[config.mk]
export PLATFORM = ihp-sg13g2
export DESIGN_NAME = lfsr_range_sampler
export DESIGN_NICKNAME = d
export VERILOG_FILES = /design/src/rtl/lfsr_pkg.sv /design/src/rtl/sample_fifo.sv /design/src/rtl/lfsr_range_sampler.sv
export SDC_FILE = /design/constraint.sdc
export NUM_CORES = 1
export LEC_CHECK = 0
export ABC_AREA = 1
export ABC_CLOCK_PERIOD_IN_PS = 1410
export BUFFER_PORTS_ARGS = -buffer_cell sg13g2_buf_2
export CAP_MARGIN = 40
export CORE_MARGIN = 20
export CORE_UTILIZATION = 55
export DETAILED_ROUTE_END_ITERATION = 10
export GPL_TIMING_DRIVEN = 0
export PLACE_DENSITY = 0.82
export SLEW_MARGIN = 20
export SYNTH_ARGS = -nofsm -noshare
export SYNTH_HDL_FRONTEND = slang
export SYNTH_SLANG_ARGS = --single-unit
[constraint.sdc]
create_clock -name clk -period 1.41 [get_ports clk]
set_clock_uncertainty 0.1 [all_clocks]
set_input_delay 0.141 -clock clk [delete_from_list [all_inputs] [get_ports clk]]
set_output_delay 0.141 -clock clk [all_outputs]
set_load 0.02 [all_outputs]
[src/rtl/lfsr_pkg.sv]
// lfsr_pkg: state encoding, default LFSR width and a constant clog2 helper
// shared by the range sampler and its FIFO.
`default_nettype none

package lfsr_pkg;

  localparam int LFSR_WIDTH = 9;

  typedef enum logic [1:0] {
    ST_IDLE = 2'd0,
    ST_FILL = 2'd1,
    ST_HOLD = 2'd2
  } state_t;

  function automatic int clog2(input int v);
    int r;
    r = 0;
    while ((1 << r) < v) r++;
    return r;
  endfunction

endpackage

`default_nettype wire

[src/rtl/sample_fifo.sv]
// sample_fifo: show-ahead synchronous FIFO; head always presents the oldest entry.
// Push is refused while full and pop while empty, so count stays in 0..DEPTH.
`default_nettype none

module sample_fifo
  import lfsr_pkg::*;
#(
  parameter  int DW    = 8,
  parameter  int DEPTH = 4,
  localparam int AW    = clog2(DEPTH),
  localparam int CW    = clog2(DEPTH + 1)
) (
  input  logic          clk,
  input  logic          rst_n,
  input  logic          push,
  input  logic [DW-1:0] push_data,
  input  logic          pop,
  output logic [DW-1:0] head,
  output logic [CW-1:0] count
);

  logic [DW-1:0] r_mem [DEPTH];
  logic [AW-1:0] r_wr_ptr;
  logic [AW-1:0] r_rd_ptr;
  logic [CW-1:0] r_count;
  logic          w_full;
  logic          w_empty;
  logic          w_push;
  logic          w_pop;

  assign w_full  = (r_count == CW'(DEPTH));
  assign w_empty = (r_count == '0);
  // Full refuses a push even when a pop lands in the same cycle.
  assign w_push  = push & ~w_full;
  assign w_pop   = pop & ~w_empty;

  always_ff @(posedge clk or negedge rst_n) begin
    if (!rst_n) begin
      r_wr_ptr <= '0;
      r_rd_ptr <= '0;
      r_count  <= '0;
    end else begin
      if (w_push) r_wr_ptr <= r_wr_ptr + AW'(1);
      if (w_pop)  r_rd_ptr <= r_rd_ptr + AW'(1);
      case ({w_push, w_pop})
        2'b10:   r_count <= r_count + CW'(1);
        2'b01:   r_count <= r_count - CW'(1);
        default: r_count <= r_count;
      endcase
    end
  end

  always_ff @(posedge clk) begin
    if (w_push) r_mem[r_wr_ptr] <= push_data;
  end

  assign head  = r_mem[r_rd_ptr];
  assign count = r_count;

endmodule

`default_nettype wire

[src/rtl/lfsr_range_sampler.sv]
// lfsr_range_sampler: rejection-samples LFSR words into [0, RANGE-1] with a
// bounded retry count and queues accepted values in a show-ahead FIFO.
`default_nettype none

module lfsr_range_sampler
  import lfsr_pkg::*;
#(
  parameter  int WIDTH     = LFSR_WIDTH,
  parameter  int RANGE     = 160,
  parameter  int DEPTH     = 4,
  parameter  int MAX_TRIES = 8,
  localparam int M         = clog2(RANGE),
  localparam int CW        = clog2(DEPTH + 1)
) (
  input  logic             clk,
  input  logic             rst_n,
  input  logic [WIDTH-1:0] lfsr_data,
  input  logic             en,
  input  logic             out_ready,
  output logic             out_valid,
  output logic [M-1:0]     out_value,
  output logic [CW-1:0]    fifo_count,
  output logic [7:0]       fallback_cnt
);

  localparam int         TW       = clog2(MAX_TRIES) + 1;
  localparam logic [M:0] RANGE_M1 = (M + 1)'(RANGE);

  state_t        r_state;
  state_t        w_state_nxt;
  logic [TW-1:0] r_try;
  logic [7:0]    r_fallback;

  logic [M-1:0]  w_s;
  logic [M-1:0]  w_fold;
  logic [M-1:0]  w_data;
  logic [M-1:0]  w_head;
  logic          w_in_range;
  logic          w_last_try;
  logic          w_sampling;
  logic          w_accept;
  logic          w_forced;
  logic          w_push;
  logic          w_pop;
  logic [CW-1:0] w_next_count;

  generate
    if (WIDTH > M) begin : g_hi_bits
      logic w_unused_hi;
      assign w_unused_hi = ^lfsr_data[WIDTH-1:M];
    end
  endgenerate

  assign w_s        = lfsr_data[M-1:0];
  assign w_in_range = ({1'b0, w_s} < RANGE_M1);
  // 2**M < 2*RANGE, so one subtraction always lands back in range.
  assign w_fold     = w_s - RANGE_M1[M-1:0];
  assign w_last_try = (r_try == TW'(MAX_TRIES - 1));
  assign w_sampling = (r_state == ST_FILL) & en;
  assign w_accept   = w_sampling & (w_in_range | w_last_try);
  assign w_forced   = w_sampling & ~w_in_range & w_last_try;
  assign w_data     = w_in_range ? w_s : w_fold;

  assign w_push       = w_accept & (fifo_count != CW'(DEPTH));
  assign w_pop        = out_valid & out_ready;
  assign w_next_count = fifo_count + CW'(w_push) - CW'(w_pop);

  sample_fifo #(
    .DW    (M),
    .DEPTH (DEPTH)
  ) u_fifo (
    .clk       (clk),
    .rst_n     (rst_n),
    .push      (w_push),
    .push_data (w_data),
    .pop       (w_pop),
    .head      (w_head),
    .count     (fifo_count)
  );

  always_comb begin
    w_state_nxt = r_state;
    case (r_state)
      ST_IDLE: if (en) w_state_nxt = ST_FILL;
      ST_FILL: begin
        if (!en)                                w_state_nxt = ST_IDLE;
        else if (w_next_count == CW'(DEPTH))    w_state_nxt = ST_HOLD;
      end
      ST_HOLD: begin
        if (!en)                                w_state_nxt = ST_IDLE;
        else if (w_next_count < CW'(DEPTH))     w_state_nxt = ST_FILL;
      end
      default: w_state_nxt = ST_IDLE;
    endcase
  end

  always_ff @(posedge clk or negedge rst_n) begin
    if (!rst_n) begin
      r_state    <= ST_IDLE;
      r_try      <= '0;
      r_fallback <= '0;
    end else begin
      r_state <= w_state_nxt;
      // Outside active sampling (IDLE, HOLD, en low) the retry budget is refreshed.
      if (!w_sampling || w_accept) r_try <= '0;
      else                         r_try <= r_try + TW'(1);
      if (w_forced && r_fallback != 8'hFF) r_fallback <= r_fallback + 8'd1;
    end
  end

  assign out_valid    = (fifo_count != '0);
  assign out_value    = out_valid ? w_head : '0;
  assign fallback_cnt = r_fallback;

endmodule

`default_nettype wire
; Yosys cells after proc, flatten, opt, wreduce, memory -nomap -nowiden
; Memories as Yosys holds them, arrays and structs flattened.
; Cells that the tools add are included.
[classes]
reduce_logical = 8
add_sub_neg = 9
n_eq_ne = 12
magnitude_cmp = 2
bitwise = 12
n_mux = 12
[op_table]
columns = op, count
row1 = two-way mux 8 bit, 2
row2 = two-way mux 2 bit, 5
row3 = adder 8 x 1 -> 8 bit (second input constant), 1
row4 = AND 1 bit, 8
row5 = < comparator 8 bit (second input constant), 1
row6 = inequality test 8 bit (second input constant), 1
row7 = subtractor 8 bit (second input constant), 1
row8 = equality test 3 bit (second input constant), 2
row9 = inequality test 3 bit (second input constant), 2
row10 = case mux 2 bit (3 select lines), 1
row11 = case mux 3 bit (2 select lines), 1
row12 = adder 2 x 1 -> 2 bit (second input constant), 2
row13 = adder 4 x 1 -> 4 bit (second input constant), 1
row14 = equality test 2 x 1 -> 1 bit (second input constant), 2
row15 = equality test 2 bit (second input constant), 2
row16 = equality test 4 x 3 -> 1 bit (second input constant), 1
row17 = two-way mux 4 bit, 1
row18 = adder 3 x 1 -> 3 bit, 1
row19 = adder 3 x 1 -> 3 bit (second input constant), 1
row20 = zero test 3 bit, 1
row21 = < comparator 3 bit (second input constant), 1
row22 = inequality test 3 x 2 -> 1 bit (second input constant), 1
row23 = inverter 1 bit, 3
row24 = AND reduction 3 bit, 1
row25 = 11 further kinds, 12
[word_totals]
reg_bits = 21
memories = 1
ram_bits = 32
wordCells = 62
output_inout_bits = 20
[mem_list]
columns = memory, depth, word_bits, read_ports, rd_clocked_by_memory_dff, write_ports, line
row1 = u_fifo.r_mem, 4, 8, 1, 0, 1, sample_fifo.sv:22  ; logic [DW-1:0] r_mem [DEPTH];

; Depth between registers and ports, before layout
; Gate-level depths: netlist of the first run.
[depth]
ltp_word = 10
depth_mapped = 13

; Cells and area by module
; From an unflattened synthesis of the first run, not the netlist that was laid out.
[unflattened]
cells_unflattened = 312
area_unflattened_um2 = 4867.7
[by_module_without_submodules]
columns = mod, seq_area_each_um2, cells_each, area_each_um2, n_inst
row1 = sample_fifo, 1910.6, 204, 3343.6, 1
row2 = lfsr_range_sampler, 685.8, 108, 1524.1, 1

; Least setup slack after synthesis of the first run
; OpenSTA, ideal clock, no wires.
[synth_path]
kind = reg2reg
startpoint = register u_fifo.r_count[0], in the netlist u_fifo.count[0]
endpoint = register r_state[1]
path_slack_ps = 139
t_required_ps = 1193
t_arrival_ps = 1054
path_stages_with_launch = 13
period_less_slack_ps = 1271
setup_ps = 117
path_cell_list = dfrbpq_1 nor2_2 nand2_2 nand2_2 inv_1 nand2_2 nand2_1 nand3_1 nand2_1 nand2_1 nor2b_1 nand3_1 nand2_1
[synth_rtl]
columns = item, line
row1 = "start, declared", sample_fifo.sv:25  ; logic [CW-1:0] r_count;
row2 = "start signal, assigned", sample_fifo.sv:46  ; 2'b10: r_count <= r_count + CW'(1);
row3 = "start signal, assigned", sample_fifo.sv:47  ; 2'b01: r_count <= r_count - CW'(1);
row4 = "start signal, assigned", sample_fifo.sv:48  ; default: r_count <= r_count;
row5 = nonzero test 3 bit (*), lfsr_range_sampler.sv:111  ; assign out_valid = (fifo_count != '0);
row6 = net out_valid, lfsr_range_sampler.sv:20  ; output logic out_valid,
row7 = AND 1 bit (*), lfsr_range_sampler.sv:65  ; assign w_pop = out_valid & out_ready;
row8 = subtractor 3 x 1 -> 3 bit (*), lfsr_range_sampler.sv:66  ; assign w_next_count = fifo_count + CW'(w_push) - CW'(w_pop);
row9 = < comparator 3 bit or equality test 3 bit (tied branches), "lfsr_range_sampler.sv:91, lfsr_range_sampler.sv:87"
row10 = inequality test 3 bit (no source line) or inequality test 3 x 2 -> 1 bit (tied branches), --
row11 = AND reduction 3 bit (no source line) (*), --
row12 = "end signal, assigned", lfsr_range_sampler.sv:103  ; r_state <= w_state_nxt;
row13 = "end, declared", lfsr_range_sampler.sv:29  ; state_t r_state;
; Mark *: on every way through the listed nets, which the timed path passes. The rest lies on a longest branch.
; A chain may end at the register's enable or synchronous reset.

; Final worst setup path of the first run
[layout_path]
startpoint = register u_fifo.r_count[0], in the netlist u_fifo.count[0]
endpoint = register r_state[0]
[layout_via]
elab_chain_cells = 7
[layout_lines]
columns = item, line
row1 = inequality test 3 bit, lfsr_range_sampler.sv:64  ; assign w_push = w_accept & (fifo_count != CW'(DEPTH));
row2 = AND 1 bit, lfsr_range_sampler.sv:64
row3 = adder 3 x 1 -> 3 bit, lfsr_range_sampler.sv:66
row4 = subtractor 3 x 1 -> 3 bit (*), lfsr_range_sampler.sv:66
row5 = < comparator 3 bit or equality test 3 bit (tied branches), "lfsr_range_sampler.sv:91, lfsr_range_sampler.sv:87"
row6 = inequality test 3 bit (no source line) or inequality test 3 x 2 -> 1 bit (tied branches), --
row7 = AND reduction 3 bit (no source line) (*), --
; Mark *: on every way between the ends. The rest lies on a longest branch, timed or not.

==> results.tsv, run 1 <==
stage	metric	value	unit
placed_design	port-buffer-count	31	
sta	fmax	0.687	GHz
worst_setup_path	arrival	1.46	ns
worst_setup_path	worst-endpoint-required	1.41	ns
cts	cts_root_buf	sg13g2_buf_4	
global_route	number_of_global_route_vias_before_repair	2213	
cts	clock_tree.buffer_depth	2	
sta	drv_fanout	0	
worst_setup_path	setup.worst_path.start_class	register	
cells_and_area	antenna_cells_inserted	0	
synthesis	postSynthAreaPerCell	16.2	um^2
floorplan	design.core.area	0.00810	mm^2
drt	wl_metal2	4.81	mm
sta	report.final.hold_viol_count	0	
sta	fin_setup_tns	-0.0808	ns
status	run_status	finished with violations	
floorplan	tapcell.inserted	0	
sta	slew_headroom	88.5	%
floorplan	floorplan.die_area	0.0178	mm^2
cells_and_area	area_growth_from_synthesis_to_layout	23.6	%
synthesis	seq_area_frac_synth	54.1	%
sta	finalHoldWorstSlack	0.0307	ns
sta	grt_setup_unrepaired	true	
cells_and_area	most-common-layout-cells	44 x sg13g2_dfrbpq_1, 40 x sg13g2_a21oi_1, 37 x sg13g2_inv_1, 34 x sg13g2_buf_2, 32 x sg13g2_tiehi	
worst_setup_path	r2r-start	u_fifo.count[0]$_DFFE_PN0P_	
synthesis	ys.warnings.count	1	
drt	routedWlPerCell	21.6	um
cells_and_area	fillers	376	
status	violations	negative setup slack	
floorplan	chipHeight	133	um
global_route	grt-ovfl-total	0	
drt	routed_via_density	5.46	
cts	cts_tree	built	
drt	final_antenna_net_count	0	
placed_design	finalWeightedCongestion	0.481	
power	irDropWorstVdd	6.69	mV
cells_and_area	layout-drive-gt1-share	25.1	%
power	design_power_total	0.00539	W
drt	wl_metal4	364	um
sta	setup-violations-final	2	
drt	wl_metal3	3.71	mm
worst_setup_path	rr_endpoint	r_state[0]$_DFFE_PN0P_	
sta	drv_slew	0	
cells_and_area	final_nets	423	
power	power_density	909	mW/mm^2
cts	cts_buffers	9	
power	static-leakage-power	168	nW
worst_setup_path	worstRegToRegCells	12	
global_route	number_of_antenna_violations_at_the_first_check_in_global_routing	0	
worst_setup_path	worst-path-max-fanout	8	
drt	drc_violations_left	0	
floorplan	row_count	23	
global_route	grt_first_pass_wirelength	13.3	mm
drt	drtIter0Drc	105	
worst_setup_path	timing.critical_path.to	r_state[0]$_DFFE_PN0P_	
floorplan	start_util	59.3	%
worst_setup_path	reg2reg_setup_slack	-0.05	ns
sta	final_min_period_over_clock_period	103	%
cells_and_area	layout_commonest_cell	sg13g2_dfrbpq_1	
synthesis	ys_ff_latch	53	
cts	cts_sinks	53	
floorplan	die_x	133	um
run	max_cap_violations	0	
cts	htree_levels	3	
drt	finalWirelength	8.89	mm
synthesis	number_of_instances_in_the_synthesized_netlist	296	
drt	vias	2244	
synthesis	netlist_area	0.00480	mm^2
hold_path	holdCritPathClass	primary input to register	
synthesis	synth_cell_types	27	
drt	drt_pass1_iterations	4	
sta	final_period_minus_worst_setup_slack	1.46	ns
floorplan	io_pins	33	
cts	clk_transition_reported_paths	0.05	ns
worst_setup_path	timing.setup.critical_path_class	register to register	
sta	tightestPinTransition	0.288	ns
global_route	largest_net_degree_at_the_start_of_global_routing	9	
cts	clock_latency	0.23	ns
sta	final_critical_path_setup_slack	-0.0451	ns
placed_design	hpwl	6.38	mm
worst_setup_path	cp-startpoint	u_fifo.count[0]$_DFFE_PN0P_	
global_route	grt_usage	6.73	%
worst_setup_path	crit_path_end_kind	register	
==> Yosys cell counts <==
master | instances | share of area (%)
sg13g2_dfrbpq_1 | 53 | 54
sg13g2_a21oi_1 | 41 | 7.8
sg13g2_inv_1 | 37 | 4.2
sg13g2_o21ai_1 | 27 | 5.1
sg13g2_nor2_1 | 22 | 3.3
sg13g2_nand2_1 | 20 | 3.0
sg13g2_nand3_1 | 17 | 3.2
sg13g2_nand2b_1 | 12 | 2.3
sg13g2_nand2_2 | 10 | 2.3
sg13g2_nor2_2 | 8 | 1.8
sg13g2_nor3_1 | 7 | 1.3
sg13g2_xnor2_1 | 7 | 2.1
sg13g2_mux2_1 | 6 | 2.3
sg13g2_buf_1 | 4 | 0.61
sg13g2_buf_8 | 3 | 1.5
sg13g2_inv_2 | 3 | 0.45
sg13g2_inv_4 | 3 | 0.68
sg13g2_nor2b_1 | 3 | 0.57
sg13g2_nor2b_2 | 3 | 0.79
sg13g2_nor3_2 | 2 | 0.68
sg13g2_xor2_1 | 2 | 0.61
sg13g2_a21oi_2 | 1 | 0.30
sg13g2_and2_1 | 1 | 0.19
sg13g2_and3_1 | 1 | 0.26
sg13g2_buf_2 | 1 | 0.19
sg13g2_nand4_1 | 1 | 0.23
sg13g2_tiehi | 1 | 0.15
==> logic make-up (layout without fill, tap and decap cells) <==
kind of cell              count (synthesis)  after routing  synth area share, %
and+or+nand+nor                         107            107                 20.0
DFF                                      53             53                 54.1
xor gates and xnor gates                  9              9                 2.72
muxes                                     6              6                 2.27
buffers and inverters                    51            135                 7.60
other                                     1             32                0.151
AOI/OAI and AO/OA                        69             69                 13.2
==> layer usage <==
metal / vias to the layer above / GRT usage (%) / part of all wire [%]
Metal3: 65 / 10.5 / 42
Metal5: - / 0 / 0
Metal2: 979 / 17.1 / 54
Metal4: 0 / 0.214 / 4.1
Metal1: 1200 / - / -
==> registers in the layout, indices dropped and copies added (netlist names) <==
name             flops
u_fifo.r_mem        32
fallback_cnt         8
r_try                4
u_fifo.count         3
r_state              2
u_fifo.r_rd_ptr      2
u_fifo.r_wr_ptr      2
==> worst max-delay path, cell delays in order, from the launching register on <==
cell             delay, ns
sg13g2_dfrbpq_2       0.24
sg13g2_nor2_2         0.07
sg13g2_nand2_2        0.06
sg13g2_nand2_2        0.10
sg13g2_inv_1          0.11
sg13g2_nand3_1        0.18
sg13g2_nand2_2        0.07
sg13g2_nand2_1        0.08
sg13g2_nand2_2        0.06
sg13g2_nor2b_2        0.04
sg13g2_nor2b_2        0.08
sg13g2_inv_2          0.04
sg13g2_o21ai_1        0.10
==> where the power goes <==
group | switching [W] | internal [W]
clock | 0.000317 | 0.000242
combinational | 0.00102 | 0.000784
sequential | 0.000211 | 0.00282
total | 0.00155 | 0.00384
==> repair_timing <==
item	CTS	global route
pin swaps	4	10
resized for setup	11	29
hold buffers	4	1
endpoints found under the hold margin	4	1
setup endpoints to repair	26	35
setup buffers	6	18
==> worst min-delay path by stage <==
| stage | slack [ns] | cells after the start | endpoint | from |
|---|---|---|---|---|
| final | 0.03 | 3 | u_fifo.r_rd_ptr[0]$_DFFE_PN0P_ | out_ready |
| after global routing | 0.02 | 3 | u_fifo.r_rd_ptr[0]$_DFFE_PN0P_ | out_ready |
| after CTS | 0.0002 | 3 | u_fifo.r_mem[2][0]$_DFFE_PP_ | lfsr_data[0] |
| after detailed placement | 0.17 | 1 | r_try[0]$_DFF_PN0_ | r_try[0]$_DFF_PN0_ |
| after global placement | 0.17 | 1 | r_try[0]$_DFF_PN0_ | r_try[0]$_DFF_PN0_ |
| after floorplan | 0.14 | 0 | fallback_cnt[0]$_DFFE_PN0P_ | rst_n |
==> layout make-up <==
class | instances | area, um^2 | area share (%)
sequential | 53 | 2610 | 44.1
multi-input combinational | 191 | 1850 | 31.2
timing repair buffer | 72 | 717 | 12.1
inverter | 43 | 261 | 4.41
tie | 32 | 232 | 3.92
clock buffer | 9 | 131 | 2.20
buffer | 8 | 111 | 1.87
clock inverter | 3 | 16.3 | 0.275
==> metrics by stage <==
step	worst slack (ns)	cells	cell area [um^2]	util (%)
finish	-0.0451	411	5930	73.2
global route	-0.138	411	5930	73.2
CTS	0.00611	392	5670	70.0
detailed placement	-0.226	370	5390	66.6
global placement	0.0307	358	5300	65.5
floorplan	0.139	327	5020	-
Note: power is estimated with default switching activity, not from simulation.
==> inputs of run 2 (changes only) <==
--- a/config.mk
+++ b/config.mk
@@ -9,7 +9,7 @@
 export ABC_CLOCK_PERIOD_IN_PS = 1410
 export BUFFER_PORTS_ARGS = -buffer_cell sg13g2_buf_2
 export CAP_MARGIN = 40
-export CORE_MARGIN = 20
+export CORE_MARGIN = 24
 export CORE_UTILIZATION = 55
 export DETAILED_ROUTE_END_ITERATION = 10
 export GPL_TIMING_DRIVEN = 0
@@ -17,4 +17,5 @@
 export SLEW_MARGIN = 20
 export SYNTH_ARGS = -nofsm -noshare
 export SYNTH_HDL_FRONTEND = slang
+export SYNTH_HIERARCHICAL = 1
 export SYNTH_SLANG_ARGS = --single-unit
==> results.tsv, run 2 <==
stage	metric	value	unit	change
cts	clock_tree.buffer_depth	2		unchanged
synthesis	netlist_area	0.00487	mm^2	+1.5%
sta	slew_headroom	90.7	%	+2.1 points
synthesis	synth_ff_type	sg13g2_dfrbpq_1		
cts	cts_buffers	9		unchanged
hold_path	worst_hold_startpoint	lfsr_data[2]		
cts	cts_sinks	53		unchanged
hold_path	timing.hold.worst_endpoint	u_fifo/r_mem[1][2]$_DFFE_PP_		
floorplan	chipHeight	142	um	+6.5%
cts	clk_transition_reported_paths	0.05	ns	about the same
sta	report.final.hold_viol_count	0		unchanged
floorplan	floorplan.die_area	0.0202	mm^2	+13%
worst_setup_path	critical_path.slowest_cell	sg13g2_dfrbpq_2		
cells_and_area	final_area	0.00617	mm^2	+4.1%
cells_and_area	largest_reg_flops	32		unchanged
global_route	grt-ovfl-total	0		unchanged
sta	drv_slew	0		unchanged
worst_setup_path	worstRegToRegCells	13		+1
run	max_cap_violations	0		unchanged
sta	fmax	0.711	GHz	+3.4%
floorplan	start_util	57.0	%	-2.2 points
worst_setup_path	reg2reg_setup_slack	0.003	ns	+0.05 ns
synthesis	ys.warnings.count	4		+3
power	irDropWorstVdd	16.1	mV	+140%
synthesis	seq_area_frac_synth	53.3	%	-0.78 points
synthesis	number_of_instances_in_the_synthesized_netlist	312		+5.4%
worst_setup_path	worst-path-max-fanout	3		-5
cells_and_area	layout-drive-gt1-share	24.7	%	-0.36 points
worst_setup_path	timing.setup.critical_path_class	register to register		
global_route	number_of_global_route_vias_before_repair	2323		+5.0%
drt	vias	2493		+11%
synthesis	ys_ff_latch	53		unchanged
cts	cts_root_buf	sg13g2_buf_4		
cells_and_area	most-common-layout-cells	68 x sg13g2_nand2_1, 45 x sg13g2_dfrbpq_1, 36 x sg13g2_o21ai_1, 33 x sg13g2_buf_2, 32 x sg13g2_tiehi		
drt	drt_pass1_iterations	5		+1
global_route	grt_first_pass_wirelength	15.0	mm	+13%
status	run_status	finished, final reports clean		
cts	clock_latency	0.24	ns	about the same
drt	drtIter0Drc	226		+120%
worst_setup_path	worst-endpoint-required	1.42	ns	about the same
global_route	largest_net_degree_at_the_start_of_global_routing	9		unchanged
worst_setup_path	arrival	1.41	ns	-0.05 ns
floorplan	design.core.area	0.00853	mm^2	+5.4%
worst_setup_path	crit_path_end_kind	register		
cells_and_area	layout_commonest_cell	sg13g2_nand2_1		
sta	tightestPinTransition	0.234	ns	-0.0539 ns
sta	grt_setup_unrepaired	true		
drt	drc_violations_left	0		unchanged
placed_design	port-buffer-count	31		unchanged
synthesis	postSynthAreaPerCell	15.6	um^2	-3.7%
worst_setup_path	rr_endpoint	u_fifo/r_mem[2][1]$_DFFE_PP_		
placed_design	dp.cells	387		+4.6%
drt	routed_via_density	5.92		+8.5%
synthesis	synth_cell_types	25		-7.4%
synthesis	synth.area.top_cells	sg13g2_dfrbpq_1 53%, sg13g2_nand2_1 10%, sg13g2_o21ai_1 6.7%		
worst_setup_path	timing.critical_path.cells	nand2_2, nor2b_2, nand2_2, nand2_2, nand2_2, inv_2, inv_2, a21oi_2, nand3_1, buf_4, buf_8, buf_1, o21ai_1		
drt	finalWirelength	10.3	mm	+16%
worst_setup_path	setup.worst_path.start_class	register		
sta	final_period_minus_worst_setup_slack	1.41	ns	-0.0484 ns
placed_design	finalWeightedCongestion	0.470		-2.3%
cells_and_area	antenna_cells_inserted	0		unchanged
synthesis	leading_cell_type_by_number_of_instances_after_synthesis	sg13g2_nand2_1		
cells_and_area	final_nets	433		+2.4%
placed_design	dpl_cell_area	0.00547	mm^2	+1.4%
cts	cts_tree	built		
global_route	grt_usage	6.67	%	-0.064 points
sta	final_min_period_over_clock_period	99.8	%	-3.4 points
floorplan	io_pins	33		unchanged
power	design_power_total	0.00575	W	+6.7%
cells_and_area	post_route_utilization	72.3	%	-0.94 points
worst_setup_path	r2r-start	r_try[0]$_DFF_PN0_		
worst_setup_path	critical_path.most_common_cell	sg13g2_nand2_2		
worst_setup_path	cp_peak_stage_delay	0.21	ns	-0.03 ns
placed_design	hpwl	6.95	mm	+8.9%
worst_setup_path	critical_path.n_buffers_inverters	5		+3
drt	final_antenna_net_count	0		unchanged
synthesis	yosysTopAreaCellShare	53.3	%	-0.78 points
sta	drv_fanout	0		unchanged
synthesis	synth_top_cell_by_area	sg13g2_dfrbpq_1		
power	static-leakage-power	191	nW	+13%
floorplan	die_x	142	um	+6.5%
hold_path	number_of_cells_on_the_worst_hold_path	3		unchanged
hold_path	holdCritPathClass	primary input to register		
cts	htree_levels	3		unchanged
floorplan	row_count	24		+4.3%
power	power_density	932	mW/mm^2	+2.5%
worst_setup_path	critical-path-top-delay-family	simple AND/OR/NAND/NOR gates		
cells_and_area	top_register	u_fifo/r_mem		
sta	setup-violations-final	0		-2
drt	routedWlPerCell	24.4	um	+13%
floorplan	tapcell.inserted	0		unchanged
synthesis	netlist_top_cells_count	70 x sg13g2_nand2_1, 53 x sg13g2_dfrbpq_1, 36 x sg13g2_o21ai_1, 32 x sg13g2_inv_1, 25 x sg13g2_a21oi_1		
cells_and_area	area_growth_from_synthesis_to_layout	26.8	%	
cells_and_area	finalNonFillerCells	421		+2.4%
global_route	number_of_antenna_violations_at_the_first_check_in_global_routing	0		unchanged
-- run 2: final cells by class --
class                   count  area [um^2]
repair buffers             68          820
tie cells                  32          232
plain buffers               8          192
multi-input cells         215         1960
inverters                  33          203
clock inverters             3         16.3
fillers                   390         2360
flip-flops and latches     53         2610
clock buffers               9          131
-- run 2: cell families (layout without fill, tap and decap cells) --
logic type      count (synthesis)  count (layout)  synth area share [%]
compound gates                 72              72                  14.0
xor+xnor                       11              11                  3.28
buf+inv                        43             121                  6.71
flops                          53              53                  53.3
other cells                     1              32                 0.149
simple gates                  132             132                  22.5
-- run 2: how the worst max path moves through the flow --
stage | from | slack [ns] | to | cells after the start
3_5_place_dp | u_fifo/count[2]$_DFFE_PN0P_ | -0.32 | u_fifo/r_mem[2][6]$_DFFE_PP_ | 12
5_1_grt | r_state[1]$_DFFE_PN0P_ | -0.05 | u_fifo/r_mem[2][1]$_DFFE_PP_ | 12
2_1_floorplan | u_fifo/count[2]$_DFFE_PN0P_ | 0.11 | u_fifo/r_mem[0][7]$_DFFE_PP_ | 11
3_3_place_gp | u_fifo/count[2]$_DFFE_PN0P_ | -0.03 | u_fifo/r_mem[2][5]$_DFFE_PP_ | 11
4_1_cts | u_fifo/r_rd_ptr[0]$_DFFE_PN0P_ | 0.002 | out_value[3] | 9
6_report | r_try[0]$_DFF_PN0_ | 0.003 | u_fifo/r_mem[2][1]$_DFFE_PP_ | 13
-- run 2: metal layers --
metal,wire length (um),track usage (%)
Metal2,5610,18.1
Metal3,3850,9.44
Metal4,833,0.232
Metal5,0,0
-- run 2: through the flow --
step | worst slack, ns | hold slack (ns) | TNS (ns)
global route | -0.0488 | 0.0176 | -0.400
floorplan | 0.113 | 0.138 | 0
finish | 0.00325 | 0.0257 | 0
CTS | 0.00218 | 0.0187 | 0
detailed placement | -0.325 | 0.177 | -8.70
global placement | -0.0325 | 0.170 | -0.342
-- run 2: what timing repair did --
item,4_1_cts,5_1_grt
setup endpoints to repair,41,46
pin swaps,7,13
hold buffers,0,0
resized for setup,41,25
setup buffers,13,13
endpoints found under the hold margin,0,0
-- run 2: tightest hold or removal path, delay by kind of cell --
| kind | cells | cell delay [ns] |
|---|---|---|
| buffers and inverters | 2 | 0.13 |
| AOI/OAI and AO/OA | 1 | 0.07 |
-- run 2: where the power goes --
part | total, W | switching [W] | internal [W]
logic | 0.00217 | 0.00114 | 0.00102
clock network | 0.000562 | 0.000320 | 0.000242
registers | 0.00302 | 0.000251 | 0.00277
total | 0.00575 | 0.00172 | 0.00404
==> inputs of run 3 (changes only) <==
--- a/config.mk
+++ b/config.mk
@@ -12,10 +12,9 @@
 export CORE_MARGIN = 24
 export CORE_UTILIZATION = 55
 export DETAILED_ROUTE_END_ITERATION = 10
-export GPL_TIMING_DRIVEN = 0
+export GPL_TIMING_DRIVEN = 1
 export PLACE_DENSITY = 0.82
 export SLEW_MARGIN = 20
 export SYNTH_ARGS = -nofsm -noshare
 export SYNTH_HDL_FRONTEND = slang
-export SYNTH_HIERARCHICAL = 1
 export SYNTH_SLANG_ARGS = --single-unit
==> results.tsv, run 3 (same netlist as run 1, synthesis figures left out) <==
stage	metric	value	unit	change
worst_setup_path	worstRegToRegCells	12		-1
power	power.share.combinational	32.1	%	-5.6 points
placed_design	port-buffer-count	31		unchanged
power	design_power_total	0.00531	W	-7.8%
cells_and_area	most-common-layout-cells	46 x sg13g2_dfrbpq_1, 38 x sg13g2_a21oi_1, 38 x sg13g2_buf_2, 36 x sg13g2_inv_1, 32 x sg13g2_tiehi		
global_route	largest_net_degree_at_the_start_of_global_routing	9		unchanged
global_route	grt_usage	5.84	%	-0.83 points
worst_setup_path	cp_peak_stage_delay	0.22	ns	about the same
sta	final_min_period_over_clock_period	101	%	+1.2 points
sta	grt_setup_unrepaired	true		
worst_setup_path	critical_path.slowest_cell	sg13g2_dfrbpq_2		
sta	drv_fanout	0		unchanged
cts	htree_levels	3		unchanged
sta	drv_slew	0		unchanged
cells_and_area	final_nets	415		-4.2%
worst_setup_path	reg2reg_setup_slack	-0.01	ns	-0.02 ns
hold_path	worst_hold_startpoint	out_ready		
placed_design	hpwl	6.18	mm	-11%
sta	final_critical_path_setup_slack	-0.0138	ns	-0.0170 ns
global_route	grt-ovfl-total	0		unchanged
worst_setup_path	critical-path-top-delay-family	simple AND/OR/NAND/NOR gates		
hold_path	number_of_cells_on_the_worst_hold_path	3		unchanged
cells_and_area	top_register	u_fifo.r_mem		
cells_and_area	largest_reg_flops	32		unchanged
floorplan	chipHeight	141	um	-0.48%
floorplan	row_count	24		unchanged
drt	finalWirelength	8.72	mm	-15%
cells_and_area	layout_commonest_cell	sg13g2_dfrbpq_1		
drt	drt_pass1_iterations	4		-1
global_route	grt_first_pass_wirelength	13.0	mm	-13%
cells_and_area	area_growth_from_synthesis_to_layout	21.7	%	
hold_path	holdCritPathClass	primary input to register		
floorplan	design.core.area	0.00845	mm^2	-1.0%
power	power_density	908	mW/mm^2	-2.5%
worst_setup_path	worst-path-max-fanout	7		+4
hold_path	timing.hold.worst_endpoint	u_fifo.r_rd_ptr[0]$_DFFE_PN0P_		
sta	fmax	0.702	GHz	-1.2%
status	run_status	finished with violations		
sta	slew_headroom	88.9	%	-1.7 points
cts	clock_latency	0.24	ns	about the same
floorplan	io_pins	33		unchanged
cts	clk_transition_reported_paths	0.05	ns	about the same
drt	drc_violations_left	0		unchanged
drt	routed_via_density	5.64		-4.8%
power	irDropWorstVdd	7.82	mV	-51%
power	static-leakage-power	199	nW	+4.3%
cells_and_area	antenna_cells_inserted	0		unchanged
global_route	number_of_antenna_violations_at_the_first_check_in_global_routing	0		unchanged
power	share_of_power_burned_in_the_clock_network	10.8	%	+1.0 points
worst_setup_path	r2r-start	u_fifo.count[2]$_DFFE_PN0P_		
power	p_sw	0.00153	W	-11%
worst_setup_path	setup.worst_path.start_class	register		
drt	vias	2273		-8.8%
cells_and_area	layout-drive-gt1-share	25.8	%	+1.1 points
sta	final_period_minus_worst_setup_slack	1.42	ns	+0.0170 ns
worst_setup_path	critical_path.most_common_cell	sg13g2_nand2_2		
placed_design	dpl_cell_area	0.00534	mm^2	-2.4%
status	violations	negative setup slack		
power	switching_share	28.9	%	-0.97 points
worst_setup_path	crit_path_end_kind	register		
worst_setup_path	arrival	1.44	ns	+0.03 ns
drt	final_antenna_net_count	0		unchanged
worst_setup_path	worst-endpoint-required	1.42	ns	about the same
drt	routedWlPerCell	21.6	um	-11%
floorplan	floorplan.die_area	0.0200	mm^2	-0.96%
floorplan	die_x	141	um	-0.48%
sta	tightestPinTransition	0.278	ns	+0.0434 ns
worst_setup_path	critical_path.n_buffers_inverters	2		-3
cts	cts_root_buf	sg13g2_buf_4		
sta	report.final.hold_viol_count	0		unchanged
power	p_int	0.00377	W	-6.5%
drt	drtIter0Drc	134		-41%
floorplan	start_util	56.8	%	-0.25 points
worst_setup_path	rr_endpoint	r_state[0]$_DFFE_PN0P_		
cts	cts_tree	built		
placed_design	finalWeightedCongestion	0.499		+6.2%
cts	cts_buffers	9		unchanged
worst_setup_path	timing.critical_path.cells	inv_4, nor3_1, nor2_2, nand2_2, nand3_1, nand2_2, nand2_1, nand2_2, nor2b_2, nor2b_2, inv_2, o21ai_1		
run	max_cap_violations	0		unchanged
power	sequential_fraction_of_design_power	57.2	%	+4.6 points
floorplan	tapcell.inserted	0		unchanged
global_route	number_of_global_route_vias_before_repair	2166		-6.8%
cells_and_area	final_area	0.00584	mm^2	-5.4%
sta	setup-violations-final	1		+1
cts	clock_tree.buffer_depth	2		unchanged
cts	cts_sinks	53		unchanged
worst_setup_path	timing.setup.critical_path_class	register to register		
[run 3: worst reg2reg max path: cells and delay by family (launching register included)]
family                 cells  stage delay [ns]
and+or+nand+nor            9             0.82
DFF                        1             0.22
AOI/OAI and AO/OA          1             0.09
buffers and inverters      2             0.08
[run 3: cell type report]
type / count / area (um^2)
clock buffers: 9 / 131
clock inverters: 3 / 16.3
fillers: 405 / 2610
inverters: 43 / 263
multi-input cells: 191 / 1870
flip-flops and latches: 53 / 2610
tie cells: 32 / 232
repair buffers: 72 / 719
[run 3: power groups by stage]
stage	Combinational, W	Clock (W)	Sequential (W)
after floorplan	0.00110	0	0.00300
after global placement	0.00152	0	0.00302
after detailed placement	0.00157	0	0.00304
after CTS	0.00160	0.000577	0.00301
after global routing	0.00189	0.000637	0.00307
final	0.00170	0.000570	0.00303
[run 3: how the worst max path moves through the flow]
stage | startpoint | to | slack, ns | depth (start not counted)
finish | u_fifo.count[2]$_DFFE_PN0P_ | r_state[0]$_DFFE_PN0P_ | -0.01 | 12
global route | u_fifo.count[2]$_DFFE_PN0P_ | r_state[0]$_DFFE_PN0P_ | -0.12 | 12
CTS | r_try[1]$_DFF_PN0_ | u_fifo.r_mem[0][1]$_DFFE_PP_ | 0.007 | 9
detailed placement | r_try[1]$_DFF_PN0_ | u_fifo.r_mem[0][1]$_DFFE_PP_ | 0.03 | 9
global placement | en | u_fifo.r_mem[0][1]$_DFFE_PP_ | 0.06 | 8
floorplan | u_fifo.count[0]$_DFFE_PN0P_ | r_state[1]$_DFFE_PN0P_ | 0.14 | 12
[run 3: repair_timing]
action                                 in CTS  in global routing
hold buffers                                5                  0
setup endpoints to repair                   4                 41
endpoints found under the hold margin       5                  0
gates resized for setup                     1                 28
pin swaps                                   1                 15
setup buffers                               1                 19
[run 3: per-layer routing]
metal,global-route usage (%),routed length [um],up-vias,share of wire (%)
Metal1,-,-,1185,-
Metal2,15.9,5060,1024,58
Metal5,0,11,-,0.13
Metal4,0,229,4,2.6
Metal3,8.36,3420,60,39
[run 3: per-stage QoR]
stage | std cells | setup TNS [ns] | worst slack (ns) | hold slack, ns | utilization, %
after CTS | 384 | 0 | 0.00749 | 0.0144 | 66.0
after global routing | 403 | -0.345 | -0.123 | 0.0307 | 69.1
after floorplan | 327 | 0 | 0.139 | 0.138 | -
after detailed placement | 366 | 0 | 0.0262 | 0.172 | 63.2
final | 403 | -0.0138 | -0.0138 | 0.0261 | 69.1
after global placement | 366 | 0 | 0.0583 | 0.168 | 63.2
